[config.mk]
export PLATFORM = ihp-sg13g2
export DESIGN_NAME = pattern_sequencer_flat
export DESIGN_NICKNAME = d
export VERILOG_FILES = /design/src/rtl/pattern_sequencer_pkg.sv /design/src/rtl/pattern_sequencer_if.sv /design/src/rtl/pattern_sequencer_seq_mem.sv /design/src/rtl/pattern_sequencer.sv /design/src/flat_wrapper.sv
export SDC_FILE = /design/constraint.sdc
export NUM_CORES = 1
export LEC_CHECK = 0
export BUFFER_PORTS_ARGS = -buffer_cell sg13g2_buf_4
export CORE_UTILIZATION = 35
export CTS_BUF_LIST = sg13g2_buf_2 sg13g2_buf_4 sg13g2_buf_8
export DETAILED_ROUTE_END_ITERATION = 8
export PLACE_DENSITY = 0.6
export SETUP_SLACK_MARGIN = 0.05
export SLEW_MARGIN = 20
export SYNTH_ARGS = -nofsm -noshare
export SYNTH_HDL_FRONTEND = slang
export SYNTH_HIERARCHICAL = 1
export SYNTH_SLANG_ARGS = --single-unit
[constraint.sdc]
create_clock -name clk -period 2.5 [get_ports clk]
set_input_delay 0.375 -clock clk [delete_from_list [all_inputs] [get_ports clk]]
set_output_delay 0.375 -clock clk [all_outputs]
set_load 0.05 [all_outputs]
[src/rtl/pattern_sequencer_pkg.sv]
// Shared definitions for the Sly-Man-Says pattern sequencer: FSM state encoding,
// colour codes and a counter-width helper.
package pattern_sequencer_pkg;

    typedef enum logic [2:0] {
        S_IDLE     = 3'd0,
        S_APPEND   = 3'd1,
        S_SHOW_ON  = 3'd2,
        S_SHOW_OFF = 3'd3,
        S_WAIT_IN  = 3'd4,
        S_FAIL     = 3'd5,
        S_WIN      = 3'd6
    } state_t;

    localparam logic [1:0] RED = 2'd0;
    localparam logic [1:0] GRN = 2'd1;
    localparam logic [1:0] BLU = 2'd2;
    localparam logic [1:0] YEL = 2'd3;

    // Bits needed to count 0..n-1, never less than one.
    function automatic int cnt_width(input int n);
        return (n > 1) ? $clog2(n) : 1;
    endfunction

endpackage

[src/rtl/pattern_sequencer_if.sv]
// Game-side signals of the pattern sequencer: LFSR input, start/button events,
// LED drive and status. The sequencer uses the slave modport.
interface pattern_sequencer_if #(
    parameter int MAX_LEN = 32
);
    localparam int W = $clog2(MAX_LEN + 1);

    logic [31:0]  random_num;
    logic         start;
    logic         btn_valid;
    logic [1:0]   btn_color;
    logic         led_en;
    logic [1:0]   led_color;
    logic         awaiting_input;
    logic [W-1:0] round_len;
    logic         game_over;
    logic         win;

    modport master (
        output random_num, start, btn_valid, btn_color,
        input  led_en, led_color, awaiting_input, round_len, game_over, win
    );

    modport slave (
        input  random_num, start, btn_valid, btn_color,
        output led_en, led_color, awaiting_input, round_len, game_over, win
    );

endinterface

[src/rtl/pattern_sequencer_seq_mem.sv]
// Colour sequence storage: DEPTH x 2-bit register file, one synchronous write
// port and one asynchronous read port.
module pattern_sequencer_seq_mem #(
    parameter int DEPTH = 32,
    parameter int AW    = 5
) (
    input  logic          clk,
    input  logic          we,
    input  logic [AW-1:0] waddr,
    input  logic [1:0]    wdata,
    input  logic [AW-1:0] raddr,
    output logic [1:0]    rdata
);

    logic [1:0] mem [DEPTH];

    // NOTE: no reset on the array; entries at or beyond the current length are never read.
    always_ff @(posedge clk) begin
        if (we) begin
            mem[waddr] <= wdata;
        end
    end

    assign rdata = mem[raddr];

endmodule

[src/rtl/pattern_sequencer.sv]
// Sly-Man-Says sequencer: grows a random colour sequence by one each round,
// plays it on the LED, then checks the player's presses against it.
module pattern_sequencer
    import pattern_sequencer_pkg::*;
#(
    parameter int MAX_LEN        = 32,
    parameter int LED_ON_CYCLES  = 25000000,
    parameter int LED_OFF_CYCLES = 12500000
) (
    input  logic                clk,
    input  logic                reset,
    pattern_sequencer_if.slave  bus
);

    localparam int W  = $clog2(MAX_LEN + 1);
    localparam int AW = cnt_width(MAX_LEN);
    localparam int TW = cnt_width((LED_ON_CYCLES > LED_OFF_CYCLES) ? LED_ON_CYCLES : LED_OFF_CYCLES);

    localparam logic [TW-1:0] ON_LAST  = TW'(LED_ON_CYCLES - 1);
    localparam logic [TW-1:0] OFF_LAST = TW'(LED_OFF_CYCLES - 1);
    localparam logic [W-1:0]  LEN_MAX  = W'(MAX_LEN);

    state_t        state;
    logic [W-1:0]  len;
    logic [W-1:0]  idx;
    logic [TW-1:0] timer;
    logic          led_en_q;
    logic          awaiting_q;
    logic          game_over_q;
    logic          win_q;
    logic [1:0]    cur_color;
    logic          last_idx;

    // Only the low two LFSR bits pick a colour.
    logic unused_rand_bits;
    assign unused_rand_bits = ^bus.random_num[31:2];

    assign last_idx = (idx == len - W'(1));

    pattern_sequencer_seq_mem #(
        .DEPTH(MAX_LEN),
        .AW   (AW)
    ) u_seq_mem (
        .clk  (clk),
        .we   (state == S_APPEND),
        .waddr(len[AW-1:0]),
        .wdata(bus.random_num[1:0]),
        .raddr(idx[AW-1:0]),
        .rdata(cur_color)
    );

    // NOTE: all state updates use non-blocking assignments so every register sees pre-edge values.
    always_ff @(posedge clk) begin
        if (reset) begin
            state       <= S_IDLE;
            len         <= '0;
            idx         <= '0;
            timer       <= '0;
            led_en_q    <= 1'b0;
            awaiting_q  <= 1'b0;
            game_over_q <= 1'b0;
            win_q       <= 1'b0;
        end else begin
            case (state)
                S_IDLE, S_FAIL, S_WIN: begin
                    if (bus.start) begin
                        state       <= S_APPEND;
                        len         <= '0;
                        idx         <= '0;
                        game_over_q <= 1'b0;
                        win_q       <= 1'b0;
                    end
                end
                S_APPEND: begin
                    len      <= len + W'(1);
                    idx      <= '0;
                    timer    <= '0;
                    led_en_q <= 1'b1;
                    state    <= S_SHOW_ON;
                end
                S_SHOW_ON: begin
                    if (timer == ON_LAST) begin
                        timer    <= '0;
                        led_en_q <= 1'b0;
                        state    <= S_SHOW_OFF;
                    end else begin
                        timer <= timer + TW'(1);
                    end
                end
                S_SHOW_OFF: begin
                    if (timer == OFF_LAST) begin
                        timer <= '0;
                        if (last_idx) begin
                            idx        <= '0;
                            awaiting_q <= 1'b1;
                            state      <= S_WAIT_IN;
                        end else begin
                            idx      <= idx + W'(1);
                            led_en_q <= 1'b1;
                            state    <= S_SHOW_ON;
                        end
                    end else begin
                        timer <= timer + TW'(1);
                    end
                end
                S_WAIT_IN: begin
                    if (bus.btn_valid) begin
                        if (bus.btn_color != cur_color) begin
                            awaiting_q  <= 1'b0;
                            game_over_q <= 1'b1;
                            state       <= S_FAIL;
                        end else if (!last_idx) begin
                            idx <= idx + W'(1);
                        end else if (len == LEN_MAX) begin
                            awaiting_q <= 1'b0;
                            win_q      <= 1'b1;
                            state      <= S_WIN;
                        end else begin
                            idx        <= '0;
                            awaiting_q <= 1'b0;
                            state      <= S_APPEND;
                        end
                    end
                end
                default: state <= S_IDLE;
            endcase
        end
    end

    // Colour is forced dark whenever the LED is off, so it never leaks a sequence entry.
    assign bus.led_en         = led_en_q;
    assign bus.led_color      = led_en_q ? cur_color : 2'b00;
    assign bus.awaiting_input = awaiting_q;
    assign bus.round_len      = len;
    assign bus.game_over      = game_over_q;
    assign bus.win            = win_q;

endmodule

[src/flat_wrapper.sv]
// flat-port wrapper written by rule: the top's interface ports become plain ports
module pattern_sequencer_flat import pattern_sequencer_pkg::*;
#(
    parameter int MAX_LEN        = 32,
    parameter int LED_ON_CYCLES  = 25000000,
    parameter int LED_OFF_CYCLES = 12500000
)
  (clk, reset, bus_random_num, bus_start, bus_btn_valid, bus_btn_color, bus_led_en, bus_led_color, bus_awaiting_input, bus_round_len, bus_game_over, bus_win);
  pattern_sequencer_if #(.MAX_LEN(MAX_LEN)) bus_i ();
  input  logic clk;
  input  logic reset;
  input wire logic [$bits(bus_i.random_num)-1:0] bus_random_num;
  input wire logic [$bits(bus_i.start)-1:0] bus_start;
  input wire logic [$bits(bus_i.btn_valid)-1:0] bus_btn_valid;
  input wire logic [$bits(bus_i.btn_color)-1:0] bus_btn_color;
  output wire logic [$bits(bus_i.led_en)-1:0] bus_led_en;
  output wire logic [$bits(bus_i.led_color)-1:0] bus_led_color;
  output wire logic [$bits(bus_i.awaiting_input)-1:0] bus_awaiting_input;
  output wire logic [$bits(bus_i.round_len)-1:0] bus_round_len;
  output wire logic [$bits(bus_i.game_over)-1:0] bus_game_over;
  output wire logic [$bits(bus_i.win)-1:0] bus_win;
  assign bus_i.random_num = bus_random_num;
  assign bus_i.start = bus_start;
  assign bus_i.btn_valid = bus_btn_valid;
  assign bus_i.btn_color = bus_btn_color;
  assign bus_led_en = bus_i.led_en;
  assign bus_led_color = bus_i.led_color;
  assign bus_awaiting_input = bus_i.awaiting_input;
  assign bus_round_len = bus_i.round_len;
  assign bus_game_over = bus_i.game_over;
  assign bus_win = bus_i.win;
  pattern_sequencer #(.MAX_LEN(MAX_LEN), .LED_ON_CYCLES(LED_ON_CYCLES), .LED_OFF_CYCLES(LED_OFF_CYCLES)) u_core (.clk(clk), .reset(reset), .bus(bus_i));
endmodule
[ihp-sg13g2_excerpts/config.mk]
# Excerpt of ihp-sg13g2/config.mk
# A value set with ?= is a default, which the design's own settings replace.
export DONT_USE_CELLS += \
sg13g2_lgcp_1 \
sg13g2_sighold \
sg13g2_slgcp_1 \
sg13g2_dfrbp_2
export IO_PLACER_V ?= Metal2
export IO_PLACER_H ?= Metal3
export CORE_MARGIN ?= 17.5
export PLACE_DENSITY ?= 0.65
export MIN_ROUTING_LAYER    ?= Metal2
export MAX_ROUTING_LAYER    ?= Metal5
[ihp-sg13g2_excerpts/tech.lef]
# Excerpt of ihp-sg13g2/lef/sg13g2_tech.lef
LAYER Metal1
  TYPE ROUTING ;
  DIRECTION HORIZONTAL ;
  PITCH 0.42 ;
  WIDTH 0.16 ;
END Metal1
LAYER Metal2
  TYPE ROUTING ;
  DIRECTION VERTICAL ;
  PITCH 0.48 ;
  WIDTH 0.20 ;
END Metal2
LAYER Metal3
  TYPE ROUTING ;
  DIRECTION HORIZONTAL ;
  PITCH 0.42 ;
  WIDTH 0.20 ;
END Metal3
LAYER Metal4
  TYPE ROUTING ;
  DIRECTION VERTICAL ;
  PITCH 0.48 ;
  WIDTH 0.20 ;
END Metal4
LAYER Metal5
  TYPE ROUTING ;
  DIRECTION HORIZONTAL ;
  PITCH 0.42 ;
  WIDTH 0.20 ;
END Metal5
# Excerpt of ihp-sg13g2/lef/sg13g2_stdcell.lef
SITE CoreSite
  CLASS CORE ;
  SIZE 0.48 BY 3.78 ;
END CoreSite
[ihp-sg13g2_excerpts/setRC.tcl]
# Excerpt of ihp-sg13g2/setRC.tcl
# Resistance in kohm and capacitance in pF, per um of wire. Final timing uses extracted values instead.
set_layer_rc -layer Metal2 -resistance 2.53519E-03 -capacitance 1.69121E-04
set_layer_rc -layer Metal3 -resistance 1.54329E-03 -capacitance 1.82832E-04
set_layer_rc -layer Metal4 -resistance 6.31424E-04 -capacitance 1.66454E-04
set_layer_rc -layer Metal5 -resistance 6.84051E-04 -capacitance 8.57431E-05
set_wire_rc -signal -resistance 2.07259E-03 -capacitance 1.73072E-04
set_wire_rc -clock -resistance 2.48603E-03 -capacitance 1.44812E-04
[ihp-sg13g2_excerpts/cells.lib]
/* An excerpt, not the whole library; the values are those that the flow read. It holds, for a
   selection of cell families, the type with the most instances after synthesis (run 1). Some cells
   of the worst setup path after layout (run 1) are included. Delay tables are given for some arcs
   of that path, cut to the rows and columns near its slews and loads. Of an arc's conditions, only
   those that set its delay on the path are kept. Further tables are examples, with their first few
   index points only. Other cells, attributes and tables are omitted. */
/* ihp-sg13g2/lib/sg13g2_stdcell_typ_1p20V_25C.lib */
library (sg13g2_stdcell_typ_1p20V_25C) {
  delay_model : table_lookup;
  capacitive_load_unit (1,pf);
  leakage_power_unit : "1pW";
  time_unit : "1ns";
  voltage_unit : "1V";
  nom_temperature : 25;
  nom_voltage : 1.2;
  operating_conditions (sg13g2_stdcell_typ_1p20V_25C) {
    process : 1;
    temperature : 25;
    voltage : 1.2;
  }
  power_lut_template (POWER_7x7ds1) {
    variable_1 : input_transition_time;
    variable_2 : total_output_net_capacitance;
  }
  lu_table_template (TIMING_DELAY_7x7ds1) {
    variable_1 : input_net_transition;
    variable_2 : total_output_net_capacitance;
  }
  power_lut_template (passive_POWER_7x1ds1) {
    variable_1 : input_transition_time;
  }
  cell (sg13g2_a21oi_1) {
    area : 9.072;
    cell_leakage_power : 114.477;
    pin (Y) {
      direction : "output";
      function : "!((A1*A2)+B1)";
    }
    pin (A1) {
      direction : "input";
      capacitance : 0.00301392;
      rise_capacitance : 0.00298592;
      fall_capacitance : 0.00304192;
    }
    pin (A2) {
      direction : "input";
      capacitance : 0.00304949;
      rise_capacitance : 0.00309582;
      fall_capacitance : 0.00300316;
    }
    pin (B1) {
      direction : "input";
      capacitance : 0.00287829;
      rise_capacitance : 0.0029488;
      fall_capacitance : 0.00280779;
    }
  }
  cell (sg13g2_buf_8) {
    area : 23.5872;
    pin (X) {
      direction : "output";
      function : "A";
      timing () {
        related_pin : "A";
        timing_sense : positive_unate;
        timing_type : combinational;
        cell_rise (TIMING_DELAY_7x7ds1) {
          index_1 ("0.174, 0.3294");
          index_2 ("0.001, 0.1872");
          values ( \
            "0.118276, 0.194256", \
            "0.153844, 0.234287" \
          );
        }
      }
    }
    pin (A) {
      direction : "input";
      capacitance : 0.00856578;
      rise_capacitance : 0.00870885;
      fall_capacitance : 0.00842272;
    }
  }
  cell (sg13g2_dfrbpq_1) {
    area : 48.9888;
    cell_leakage_power : 510.516;
    pin (Q) {
      direction : "output";
      function : "IQ";
      timing () {
        related_pin : "CLK";
        timing_sense : non_unate;
        timing_type : rising_edge;
        cell_rise (TIMING_DELAY_7x7ds1) {
          index_1 ("0.0186, 0.0966, 0.174");
          index_2 ("0.039, 0.0648");
          values ( \
            "0.264872, 0.336742", \
            "0.303134, 0.374646", \
            "0.328671, 0.400172" \
          );
        }
      }
    }
    pin (CLK) {
      direction : "input";
      capacitance : 0.00276968;
      rise_capacitance : 0.00296935;
      fall_capacitance : 0.00253673;
      internal_power () {
        rise_power (passive_POWER_7x1ds1) {
          index_1 ("0.0186, 0.0966, 0.174");
          values ( \
            "0.0110468, 0.0106605, 0.0106869" \
          );
        }
      }
    }
    pin (D) {
      direction : "input";
      capacitance : 0.00141962;
      rise_capacitance : 0.00140953;
      fall_capacitance : 0.00142972;
    }
    pin (RESET_B) {
      direction : "input";
      capacitance : 0.00508666;
      rise_capacitance : 0.00509659;
      fall_capacitance : 0.00507838;
    }
    ff (IQ,IQN) {
      clear : "RESET_B'";
      clocked_on : "CLK";
      next_state : "D";
    }
  }
  cell (sg13g2_mux2_1) {
    area : 18.144;
    cell_leakage_power : 246.339;
    pin (X) {
      direction : "output";
      function : "(!S*A0)+(S*A1)";
      internal_power () {
        related_pin : "S";
        rise_power (POWER_7x7ds1) {
          index_1 ("0.0186, 0.0966");
          index_2 ("0.001, 0.0234, 0.039");
          values ( \
            "0.00907677, 0.00945737, 0.00948487", \
            "0.00898543, 0.00934673, 0.00940513" \
          );
        }
      }
    }
    pin (A0) {
      direction : "input";
      capacitance : 0.00278055;
      rise_capacitance : 0.00282301;
      fall_capacitance : 0.00273808;
    }
    pin (A1) {
      direction : "input";
      capacitance : 0.00288461;
      rise_capacitance : 0.0029269;
      fall_capacitance : 0.00284232;
    }
    pin (S) {
      direction : "input";
      capacitance : 0.00505031;
      rise_capacitance : 0.00509659;
      fall_capacitance : 0.00500403;
    }
  }
  cell (sg13g2_mux4_1) {
    area : 38.1024;
    pin (X) {
      direction : "output";
      function : "(A0*(!S0*!S1))+(A1*(S0*!S1))+(A2*(!S0*S1))+(A3*(S0*S1))";
      timing () {
        related_pin : "A2";
        timing_sense : positive_unate;
        timing_type : combinational;
        cell_fall (TIMING_DELAY_7x7ds1) {
          index_1 ("0.0186, 0.0966, 0.174");
          index_2 ("0.001, 0.0234");
          values ( \
            "0.169884, 0.250933", \
            "0.201829, 0.282889", \
            "0.227137, 0.308401" \
          );
        }
      }
    }
    pin (A0) {
      direction : "input";
      capacitance : 0.0027824;
      rise_capacitance : 0.00282588;
      fall_capacitance : 0.00273892;
    }
    pin (A1) {
      direction : "input";
      capacitance : 0.00275974;
      rise_capacitance : 0.00280055;
      fall_capacitance : 0.00271894;
    }
    pin (A2) {
      direction : "input";
      capacitance : 0.00278105;
      rise_capacitance : 0.0028228;
      fall_capacitance : 0.0027393;
    }
    pin (A3) {
      direction : "input";
      capacitance : 0.00284281;
      rise_capacitance : 0.00288339;
      fall_capacitance : 0.00280222;
    }
    pin (S0) {
      direction : "input";
      capacitance : 0.00824878;
      rise_capacitance : 0.00983066;
      fall_capacitance : 0.0066669;
    }
    pin (S1) {
      direction : "input";
      capacitance : 0.00501805;
      rise_capacitance : 0.0050733;
      fall_capacitance : 0.0049628;
    }
  }
  cell (sg13g2_nand2_1) {
    area : 7.2576;
    cell_leakage_power : 81.2456;
    pin (Y) {
      direction : "output";
      function : "!(A*B)";
      timing () {
        related_pin : "B";
        timing_sense : negative_unate;
        timing_type : combinational;
        cell_fall (TIMING_DELAY_7x7ds1) {
          index_1 ("0.0186, 0.0966, 0.174");
          index_2 ("0.001, 0.0234");
          values ( \
            "0.0350609, 0.128175", \
            "0.0596944, 0.16506", \
            "0.0739712, 0.196359" \
          );
        }
      }
    }
    pin (A) {
      direction : "input";
      capacitance : 0.00288593;
      rise_capacitance : 0.00292764;
      fall_capacitance : 0.00284422;
    }
    pin (B) {
      direction : "input";
      capacitance : 0.00297812;
      rise_capacitance : 0.00309603;
      fall_capacitance : 0.0028602;
    }
  }
  cell (sg13g2_nor2_1) {
    area : 7.2576;
    cell_leakage_power : 82.9235;
    pin (Y) {
      direction : "output";
      function : "!(A+B)";
      timing () {
        related_pin : "B";
        timing_sense : negative_unate;
        timing_type : combinational;
        cell_fall (TIMING_DELAY_7x7ds1) {
          index_1 ("0.0186, 0.0966");
          index_2 ("0.001, 0.0234");
          values ( \
            "0.0219387, 0.0737406", \
            "0.0431965, 0.119781" \
          );
        }
      }
    }
    pin (A) {
      direction : "input";
      capacitance : 0.00304068;
      rise_capacitance : 0.00301218;
      fall_capacitance : 0.00306918;
    }
    pin (B) {
      direction : "input";
      capacitance : 0.00291906;
      rise_capacitance : 0.00299277;
      fall_capacitance : 0.00284534;
    }
  }
  cell (sg13g2_or2_1) {
    area : 9.072;
    pin (X) {
      direction : "output";
      function : "(A+B)";
      timing () {
        related_pin : "B";
        timing_sense : positive_unate;
        timing_type : combinational;
        cell_fall (TIMING_DELAY_7x7ds1) {
          index_1 ("0.0186, 0.0966, 0.174");
          index_2 ("0.001, 0.0234");
          values ( \
            "0.0860163, 0.150795", \
            "0.117977, 0.183621", \
            "0.140645, 0.207804" \
          );
        }
      }
    }
    pin (A) {
      direction : "input";
      capacitance : 0.00246875;
      rise_capacitance : 0.0024593;
      fall_capacitance : 0.00247819;
    }
    pin (B) {
      direction : "input";
      capacitance : 0.00229712;
      rise_capacitance : 0.00234896;
      fall_capacitance : 0.00224527;
    }
  }
  cell (sg13g2_xnor2_1) {
    area : 14.5152;
    pin (Y) {
      direction : "output";
      function : "!(A^B)";
      timing () {
        related_pin : "B";
        timing_sense : positive_unate;
        timing_type : combinational;
        when : "A";
        cell_rise (TIMING_DELAY_7x7ds1) {
          index_1 ("0.174, 0.3294");
          index_2 ("0.001, 0.0234");
          values ( \
            "0.121679, 0.190904", \
            "0.151833, 0.223555" \
          );
        }
      }
    }
    pin (A) {
      direction : "input";
      capacitance : 0.00562179;
      rise_capacitance : 0.00565498;
      fall_capacitance : 0.0055886;
    }
    pin (B) {
      direction : "input";
      capacitance : 0.00508831;
      rise_capacitance : 0.00510961;
      fall_capacitance : 0.00506701;
    }
  }
}
; The excerpt's cells in the synthesized netlist (run 1)
[synth_cells_by_type]
columns = lib_cell, n, area_um2
row1 = dfrbpq_1, 108, 5290.8
row2 = nor2_1, 86, 624.2
row3 = mux2_1, 80, 1451.5
row4 = a21oi_1, 33, 299.4
row5 = nand2_1, 32, 232.2
row6 = xnor2_1, 19, 275.8
row7 = or2_1, 10, 90.7
row8 = mux4_1, 9, 342.9
row9 = buf_8, 3, 70.8
row10 = other types (28), 204, 2077.3
row11 = all cells, 584, 10755.6

; Cell delays on the worst setup path of the routed design (run 1)
; With extracted wires. A load is pins plus wire; the timer also models wire resistance, so a delay can differ from the table's value at that load.
[layout_path_start]
kind = reg-to-reg
launch_clk_at_ns = 0.2290
[layout_arcs]
columns = lib_cell, pins, edge_in_out, input_wire_delay_ns, input_slew_ns, output_load_pF, arc_delay_ns
row1 = dfrbpq_1, CLK -> Q, rise -> rise, 0.0000, 0.0318, 0.0547, 0.3138
row2 = buf_8, A -> X, rise -> rise, 0.0014, 0.2260, 0.0737, 0.1596
row3 = mux4_1, S0 -> X, rise -> fall, 0.0021, 0.0553, 0.0051, 0.2282
row4 = mux4_1, A2 -> X, fall -> fall, 0.0000, 0.0436, 0.0137, 0.2258
row5 = or2_1, B -> X, fall -> fall, 0.0003, 0.0709, 0.0048, 0.1184
row6 = and2_1, B -> X, fall -> fall, 0.0001, 0.0337, 0.0269, 0.1324
row7 = xnor2_1, A -> Y, fall -> rise, 0.0010, 0.0898, 0.0042, 0.0991
row8 = nand2_1, B -> Y, rise -> fall, 0.0000, 0.0721, 0.0083, 0.0850
row9 = a221oi_1, B2 -> Y, fall -> rise, 0.0001, 0.0665, 0.0077, 0.1848
row10 = o21ai_1, B1 -> Y, rise -> fall, 0.0001, 0.1610, 0.0044, 0.0806
row11 = buf_4, A -> X, fall -> fall, 0.0000, 0.0605, 0.0274, 0.1009
row12 = nor4_1, A -> Y, fall -> rise, 0.0004, 0.0356, 0.0076, 0.2002
row13 = xnor2_1, B -> Y, rise -> rise, 0.0001, 0.1851, 0.0034, 0.1311
row14 = nor2_1, B -> Y, rise -> fall, 0.0000, 0.0844, 0.0031, 0.0466
[layout_capture]
arrival_ns = 2.3412
required_ns = 2.6073
setup_slack_ns = 0.2661

==> results.yml, run 1 <==
global_route:
  grt_pass1_vias: 4702
  antenna_found_initial: 0
  grt.overflow.total: 0
  grt_start_max_net_pins: 17
  grt_pass1_wl_um: 29780
  track_usage_pct: 5.792
drt:
  viasPerCell: 5.898
  dr.first_iter.drc_count: 189
  drc: 0
  wl_metal3_um: 8565
  top_layer: "Metal5"
  ant_nets: 0
  routed_wl_um: 18460
  wl_metal2_um: 9565
  wl_metal4_um: 327
  vias: 4394
  wl_per_cell_um: 24.78
  drt_pass1_iterations: 4
setup_path:
  cp_slowest_stage_delay_ps: 310
  cp-start-kind: "register"
  crit_required_ps: 2610
  cp_top_family: "simple AND/OR/NAND/NOR gates"
  crit_buf_inv: 2
  cp_data_arrival_time_ps: 2340
  crit_fanout: 8
  crit_slowest_cell: "dfrbpq_1"
  crit_chain: "buf_8 > mux4_1 > mux4_1 > or2_1 > and2_1 > xnor2_1 > nand2_1 > a221oi_1 > o21ai_1 > buf_4 > nor4_1 > xnor2_1 > nor2_1"
  crit_path_end_kind: "register"
  crit_type: "register to register"
clock_tree:
  cts_tree: "done"
  clk_path_buf_depth: 2
  clkTransAtPathRegs_ps: 30
  postCtsSetupRepairBufs: 0
  cts_sinks: 108
  clockRootBuffer: "buf_8"
  cts_made_buffers: 17
  htree_levels: 4
  clock_latency_ps: 230
sta:
  worst_slack_ps: 266.1
  drv_fanout: 1
  setup_tns_ps: 0
  skew_ps: 5.232
  layout_worst_path_cycle_share_pct: 89.36
  fmax_mhz: 447.6
  setup_viol: 0
  period_needed_ps: 2234
  rsz0062_at_grt: "false"
  drv_slew: 0
  worst_pin_slew_ps: 335.5
  relSlewSlack_pct: 86.62
  timing.final.hold_violations: 0
power:
  p_leak_nw: 1173
  powerDensity_nw_per_um2: 354.0
  ir_drop_mv: 5.913
  power_w: 0.004342
run_status:
  violations: "fanout limit"
  status: "finished, violations left"
die:
  initial_core_util_pct: 35.40
  rows: 46
  io_pins: 50
  die_area_um2: 44230
  die_w_um: 210.3
  tapCellCount: 0
  core_area_um2: 30380
  die_h_um: 210.3
run:
  maxCapViolCount: 0
cells_and_area:
  nNetsFinal: 781
  drive_above_1_share_pct: 6.711
  syn2layout_area_growth_pct: 14.03
  fillers: 1903
  diodes: 0
placement:
  io_buffer_count: 19
  place_ws_ps: 215.7
  routabilityCongestion: 0.4768
  dp_hpwl_um: 14170
worst_hold_path:
  min_path_type: "register to register"
synthesis:
  ys.flop_type: "dfrbpq_1"
  yosys_warnings: 5
  synth-xor-area-share_pct: 3.914
  synth_compound_area_share_pct: 6.190
  ys_seq_area_share_pct: 49.19
  muxShareOfSynthArea_pct: 16.68
  syn_area_um2: 10760
  synth_cells: 584
  syn_avg_cell_area_um2: 18.42
  synth_comb_area_leader: "simple AND/OR/NAND/NOR gates"
  yosysUniqueCellTypes: 37
  synth-simple-area-share_pct: 20.46
  ys_seq_elements: 108
## layout make-up
| cell class | count | area [µm²] | area share, % |
|---|---|---|---|
| clock buffer | 17 | 401.0 | 3.269 |
| multi-input combinational | 433 | 5082 | 41.44 |
| timing repair buffer | 58 | 593.3 | 4.837 |
| sequential | 108 | 5291 | 43.14 |
| inverter | 17 | 92.53 | 0.7544 |
| tie | 108 | 783.8 | 6.391 |
| clock inverter | 4 | 21.77 | 0.1775 |
## layout by cell type (no fill, tap or decap), drive strengths merged, types with 19 or more instances in the layout
cell type,count
o21ai,22
a21oi,33
mux2,80
inv,21
xnor2,19
nand2,33
buf,75
nor2,87
tiehi,108
dfrbpq,108
## synth_stat cells, types with 11 or more instances
| cell | n | area [µm²] |
|---|---|---|
| a21oi_1 | 33 | 299.4 |
| and2_1 | 13 | 117.9 |
| buf_1 | 15 | 108.9 |
| dfrbpq_1 | 108 | 5291 |
| inv_1 | 17 | 92.53 |
| mux2_1 | 80 | 1452 |
| nand2_1 | 32 | 232.2 |
| nand2b_1 | 14 | 127.0 |
| nand3_1 | 16 | 145.2 |
| nor2_1 | 86 | 624.2 |
| nor2b_1 | 17 | 154.2 |
| nor3_1 | 15 | 136.1 |
| nor4_1 | 11 | 119.8 |
| o21ai_1 | 22 | 199.6 |
| xnor2_1 | 19 | 275.8 |
## metal layers
| metal | vias to the layer above | track usage [%] |
|---|---|---|
| Metal1 | 2341 | - |
| Metal2 | 1983 | 13.85 |
| Metal3 | 68 | 9.716 |
| Metal4 | 2 | 0.03011 |
| Metal5 | - | 0 |
## registers in the layout (all words and copies together), names as in the netlist
| register | count |
|---|---|
| u_core/bus.led_en | 1 |
| u_core/state | 3 |
| u_core/u_seq_mem/mem | 64 |
| u_core/bus.win | 1 |
| u_core/idx | 6 |
| u_core/timer | 25 |
| u_core/bus.round_len | 6 |
| u_core/bus.game_over | 1 |
| u_core/bus.awaiting_input | 1 |
## per-stage QoR
stage	hold slack [ps]	cell area (µm²)	std cells	utilization, %
2_1_floorplan	291.1	11530	690	-
3_3_place_gp	287.4	11840	724	38.98
3_5_place_dp	296.2	11840	724	38.98
4_1_cts	305.1	12260	745	40.37
5_1_grt	307.4	12270	745	40.37
6_report	304.1	12270	745	40.37
## what timing repair did
| item | CTS | global route |
|---|---|---|
| gates resized for setup | 0 | 1 |
| setup endpoints to repair | 0 | 4 |
| hold buffers | 0 | 0 |
## worst reg2reg max path: cells and delay by family, from the launching register on
kind	cells	stage delay (ps)
buf+inv	2	260
flops	1	310
compound gates	2	260
mux	2	460
simple gates	5	590
xor+xnor	2	230
## kinds of logic after synthesis
kind of cell / after synthesis
xor gates and xnor gates: 29
DFF: 108
muxes: 89
and+or+nand+nor: 247
buffers and inverters: 41
other: 2
AOI/OAI and AO/OA: 68
## where the power goes
part | internal, W | switching (W) | total [W]
registers | 0.00247 | 0.0000507 | 0.00252
logic | 0.000366 | 0.000542 | 0.000907
clock network | 0.000501 | 0.000413 | 0.000915
total | 0.00334 | 0.00101 | 0.00434
## worst paths after layout
check | to | cells past startpoint | start | slack, ps
hold reg to reg | u_core/bus.win$_SDFFE_PP0P_ | 2 | u_core/bus.win$_SDFFE_PP0P_ | 300
hold / removal | u_core/bus.win$_SDFFE_PP0P_ | 2 | u_core/bus.win$_SDFFE_PP0P_ | 300
setup reg to reg | u_core/idx[5]$_SDFFE_PP0P_ | 13 | u_core/idx[1]$_SDFFE_PP0P_ | 270
setup / recovery | u_core/idx[5]$_SDFFE_PP0P_ | 13 | u_core/idx[1]$_SDFFE_PP0P_ | 270
Power figures use the tool's default switching activity.
==> inputs of run 2 (changes only) <==
--- a/config.mk
+++ b/config.mk
@@ -6,10 +6,12 @@
 export NUM_CORES = 1
 export LEC_CHECK = 0
 export BUFFER_PORTS_ARGS = -buffer_cell sg13g2_buf_4
+export CORE_MARGIN = 18
 export CORE_UTILIZATION = 35
 export CTS_BUF_LIST = sg13g2_buf_2 sg13g2_buf_4 sg13g2_buf_8
 export DETAILED_ROUTE_END_ITERATION = 8
 export PLACE_DENSITY = 0.6
+export REMOVE_ABC_BUFFERS = 1
 export SETUP_SLACK_MARGIN = 0.05
 export SLEW_MARGIN = 20
 export SYNTH_ARGS = -nofsm -noshare
==> results.yml, run 2 (synthesized netlist as in run 1, its figures left out) <==
clock_tree:
  cts_made_buffers: 17
  cts_tree: "done"
  clockRootBuffer: "buf_8"
  clock_latency_ps: 230
  clkTransAtPathRegs_ps: 30
  postCtsHoldBufs: 0
  htree_levels: 4
  cts_sinks: 108
  clk_path_buf_depth: 2
cells_and_area:
  syn2layout_area_growth_pct: 14.12
  largest_reg_flops: 64
  drive_above_1_share_pct: 6.711
  top_register: "u_core/u_seq_mem/mem"
  diodes: 0
  reg_top3: "u_core/u_seq_mem/mem: 64 flops, u_core/timer: 25 flops"
  regArea_um2: 5291
  multiInputGateArea_um2: 5082
  fin_area_um2: 12270
  final_cell_mix: "dfrbpq_1, tiehi, nor2_1, mux2_1, buf_1"
  fillers: 1863
  nNetsFinal: 781
sta:
  layout_worst_path_cycle_share_pct: 86.71
  drv_fanout: 1
  timing.final.hold_violations: 0
  fmax_mhz: 461.3
  drv_slew: 0
  setup_tns_ps: 0
  period_needed_ps: 2168
  skew_ps: 5.282
  setup_viol: 0
  rsz0062_at_grt: "false"
  worst_pin_slew_ps: 345.5
  relSlewSlack_pct: 86.22
setup_path:
  crit_required_ps: 2610
  crit_fanout: 7
  crit_path_end_kind: "register"
  cp-start-kind: "register"
  cp_data_arrival_time_ps: 2280
  crit_type: "register to register"
drt:
  vias: 4324
  wl_metal2_um: 10060
  drt_pass1_iterations: 4
  routed_wl_um: 18550
  wl_metal4_um: 226
  wl_per_cell_um: 24.90
  wl_metal3_um: 8260
  drc: 0
  dr.first_iter.drc_count: 164
  ant_nets: 0
  viasPerCell: 5.804
die:
  io_pins: 50
  die_area_um2: 44650
  core_area_um2: 30380
  die_h_um: 211.3
  rows: 46
  initial_core_util_pct: 35.40
  die_w_um: 211.3
  tapCellCount: 0
power:
  power_w: 0.004325
  p_leak_nw: 1183
  ir_drop_mv: 3.113
  powerDensity_nw_per_um2: 352.4
global_route:
  grt_pass1_vias: 4551
  antenna_found_initial: 0
  track_usage_pct: 5.775
  grt.overflow.total: 0
  grt_start_max_net_pins: 17
  grt_pass1_wl_um: 29830
placement:
  io_buffer_count: 19
  placed_area_um2: 11840
  dp_hpwl_um: 14310
  routabilityCongestion: 0.4438
worst_hold_path:
  min_path_type: "register to register"
run_status:
  status: "finished, violations left"
  violations: "fanout limit"
run:
  maxCapViolCount: 0
==> run 2: changes by cell type in the layout (fill, tap and decap cells not counted) <==
cell | before | now
buf_4 | 21 | 20
buf_8 | 18 | 19
==> run 2: cell type report <==
class	count	share of cell area, %
tie cells	108	6.386
repair buffers	58	4.908
clock buffers	17	3.267
flip-flops and latches	108	43.10
inverters	17	0.7539
clock inverters	4	0.1774
multi-input cells	433	41.40
==> run 2: power breakdown <==
group	switching [W]	total [W]	internal, W
registers	0.0000582	0.00253	0.00247
clock network	0.000411	0.000912	0.000501
logic	0.000521	0.000886	0.000365
==> run 2: routing by layer <==
layer | vias up | track usage, % | share of wire [%]
Metal5 | - | 0 | 0
Metal1 | 2347 | - | -
Metal2 | 1934 | 14.37 | 54
Metal4 | 0 | 0 | 1.2
Metal3 | 43 | 9.283 | 45
==> run 2: metrics by stage <==
step	setup WS [ps]	util [%]	instances	hold WS, ps
2_1_floorplan	307.3	-	666	284.1
3_3_place_gp	189.5	38.96	723	303.2
3_5_place_dp	217.3	38.96	723	308.2
4_1_cts	211.0	40.35	744	295.4
5_1_grt	111.8	40.40	745	293.2
6_report	332.3	40.40	745	311.5
==> run 2: what timing repair did <==
item	in CTS	in global routing
endpoints found under the setup margin	0	5
gates resized for setup	0	0
setup buffers	0	1
==> run 2: final timing paths <==
kind / start / endpoint / slack (ps) / cells past startpoint
min reg2reg: u_core/bus.awaiting_input$_SDFFE_PP0P_ / u_core/bus.awaiting_input$_SDFFE_PP0P_ / 310 / 2
max reg2reg: u_core/idx[0]$_SDFFE_PP0P_ / u_core/idx[5]$_SDFFE_PP0P_ / 330 / 13
min: u_core/bus.awaiting_input$_SDFFE_PP0P_ / u_core/bus.awaiting_input$_SDFFE_PP0P_ / 310 / 2
max: u_core/idx[0]$_SDFFE_PP0P_ / u_core/idx[5]$_SDFFE_PP0P_ / 330 / 13
==> run 2: worst max-delay path, cell delays in order (launching register included) <==
cell	delay [ps]
dfrbpq_1	340
buf_1	240
mux2_1	210
nor2_1	70
nor4_1	60
or4_1	230
xnor2_1	90
nand2_1	100
a221oi_1	160
o21ai_1	80
buf_4	100
nor4_1	200
xnor2_1	130
nor2_1	50
==> inputs of run 3 (changes only) <==
--- a/config.mk
+++ b/config.mk
@@ -6,6 +6,7 @@
 export NUM_CORES = 1
 export LEC_CHECK = 0
 export BUFFER_PORTS_ARGS = -buffer_cell sg13g2_buf_4
+export CORE_ASPECT_RATIO = 0.9
 export CORE_MARGIN = 18
 export CORE_UTILIZATION = 35
 export CTS_BUF_LIST = sg13g2_buf_2 sg13g2_buf_4 sg13g2_buf_8
==> results.yml, run 3 (synthesized netlist as in run 1, its figures left out) <==
die:
  io_pins: 50
  die_h_um: 202.3
  rows: 43
  core_area_um2: 29960
  die_w_um: 220.8
  tapCellCount: 0
  initial_core_util_pct: 35.90
  die_area_um2: 44670
sta:
  drv_fanout: 1
  drv_slew: 0
  worst_pin_slew_ps: 506.1
  rsz0062_at_grt: "false"
  hold_slack_ps: 302.5
  timing.final.hold_violations: 0
  fmax_mhz: 451.5
  setup_tns_ps: 0
  layout_worst_path_cycle_share_pct: 88.60
  skew_ps: 8.824
  setup_viol: 0
  relSlewSlack_pct: 79.82
  period_needed_ps: 2215
  worst_slack_ps: 284.9
drt:
  wl_metal2_um: 9600
  wl_metal4_um: 240
  drt_pass1_iterations: 4
  top_layer: "Metal4"
  wl_per_cell_um: 24.27
  viasPerCell: 5.835
  vias: 4341
  drc: 0
  ant_nets: 0
  wl_metal3_um: 8218
  dr.first_iter.drc_count: 222
  routed_wl_um: 18060
setup_path:
  endpoint: "u_core/idx[3]$_SDFFE_PP0P_"
  timing.rr.start: "u_core/idx[0]$_SDFFE_PP0P_"
  crit_fanout: 8
  crit_required_ps: 2610
  crit_path_end_kind: "register"
  crit_type: "register to register"
  rr_worst_depth: 14
  cp-start-kind: "register"
  rrSetupSlack_ps: 280
  cp_data_arrival_time_ps: 2320
  r2r-end: "u_core/idx[3]$_SDFFE_PP0P_"
  critPathLaunch: "u_core/idx[0]$_SDFFE_PP0P_"
cells_and_area:
  nNetsFinal: 780
  reg_top3: "u_core/u_seq_mem/mem: 64 flops, u_core/timer: 25 flops"
  final_cell_mix: "tiehi, dfrbpq_1, nor2_1, mux2_1, buf_1"
  utilization_pct: 40.90
  diodes: 0
  largest_reg_flops: 64
  layout_commonest_cell: "tiehi"
  top_register: "u_core/u_seq_mem/mem"
  drive_above_1_share_pct: 6.720
  syn2layout_area_growth_pct: 13.92
  fillers: 1835
clock_tree:
  clk_path_buf_depth: 2
  cts_made_buffers: 17
  cts_sinks: 108
  cts_tree: "done"
  clkTransAtPathRegs_ps: 30
  clockRootBuffer: "buf_8"
  htree_levels: 4
  clock_latency_ps: 240
placement:
  io_buffer_count: 19
  dp_hpwl_um: 13880
  routabilityCongestion: 0.4754
  place_ws_ps: 145.3
global_route:
  antenna_found_initial: 0
  grt_start_max_net_pins: 17
  grt_pass1_vias: 4637
  track_usage_pct: 5.664
  grt_pass1_wl_um: 29830
  grt.overflow.total: 0
run_status:
  violations: "fanout limit"
  status: "finished, violations left"
worst_hold_path:
  min_path_type: "primary input to register"
power:
  ir_drop_mv: 3.103
  p_leak_nw: 1156
  powerDensity_nw_per_um2: 354.3
  power_w: 0.004341
run:
  maxCapViolCount: 0
==> run 3: area by class of cell <==
| type | count | area [µm²] | area share, % |
|---|---|---|---|
| Inverter | 17 | 92.53 | 0.7552 |
| Multi-Input combinational cell | 433 | 5082 | 41.48 |
| Sequential cell | 108 | 5293 | 43.20 |
| Clock inverter | 4 | 21.77 | 0.1777 |
| Timing Repair Buffer | 57 | 578.8 | 4.724 |
| Clock buffer | 17 | 401.0 | 3.273 |
| Tie cell | 108 | 783.8 | 6.397 |
==> run 3: how the worst min path moves through the flow <==
stage                                                   end                         startpoint  depth (start not counted)
after global routing      u_core/bus.game_over$_SDFFE_PP0P_                              reset                          2
after CTS                 u_core/bus.game_over$_SDFFE_PP0P_                              reset                          2
after global placement          u_core/bus.win$_SDFFE_PP0P_        u_core/bus.win$_SDFFE_PP0P_                          2
after floorplan                u_core/timer[2]$_SDFFE_PP0P_       u_core/timer[2]$_SDFFE_PP0P_                          2
after detailed placement  u_core/bus.game_over$_SDFFE_PP0P_  u_core/bus.game_over$_SDFFE_PP0P_                          2
final                     u_core/bus.game_over$_SDFFE_PP0P_                              reset                          2
==> run 3: repair_timing <==
action | 4_1_cts | 5_1_grt
hold buffers | 0 | 0
endpoints found under the setup margin | 0 | 6
setup buffers | 0 | 1
resized for setup | 0 | 1
==> run 3: per-layer routing <==
| layer | vias to the layer above | global-route usage [%] |
|---|---|---|
| Metal3 | 49 | 9.454 |
| Metal5 | - | 0 |
| Metal2 | 1945 | 13.48 |
| Metal4 | 0 | 0.09666 |
| Metal1 | 2347 | - |
==> run 3: per-stage QoR <==
step                cells  cell area (µm²)
global placement      722            11810
finish                744            12250
global route          744            12250
floorplan             666            11250
CTS                   743            12240
detailed placement    722            11810
==> run 3: critical path, stage by stage (launching register included) <==
cell	delay, ps
dfrbpq_1	290
buf_8	150
buf_1	140
mux2_1	190
nor2_1	60
nor4_1	60
or4_1	230
xnor2_1	80
nand2_1	150
a221oi_1	180
o21ai_1	80
buf_4	100
nor4_1	190
xnor2_1	130
nor2_1	50
==> run 3: power breakdown <==
group          internal (W)  switching (W)  total [W]
combinational      0.000368       0.000532   0.000901
sequential          0.00247      0.0000554    0.00252
clock              0.000501       0.000414   0.000916
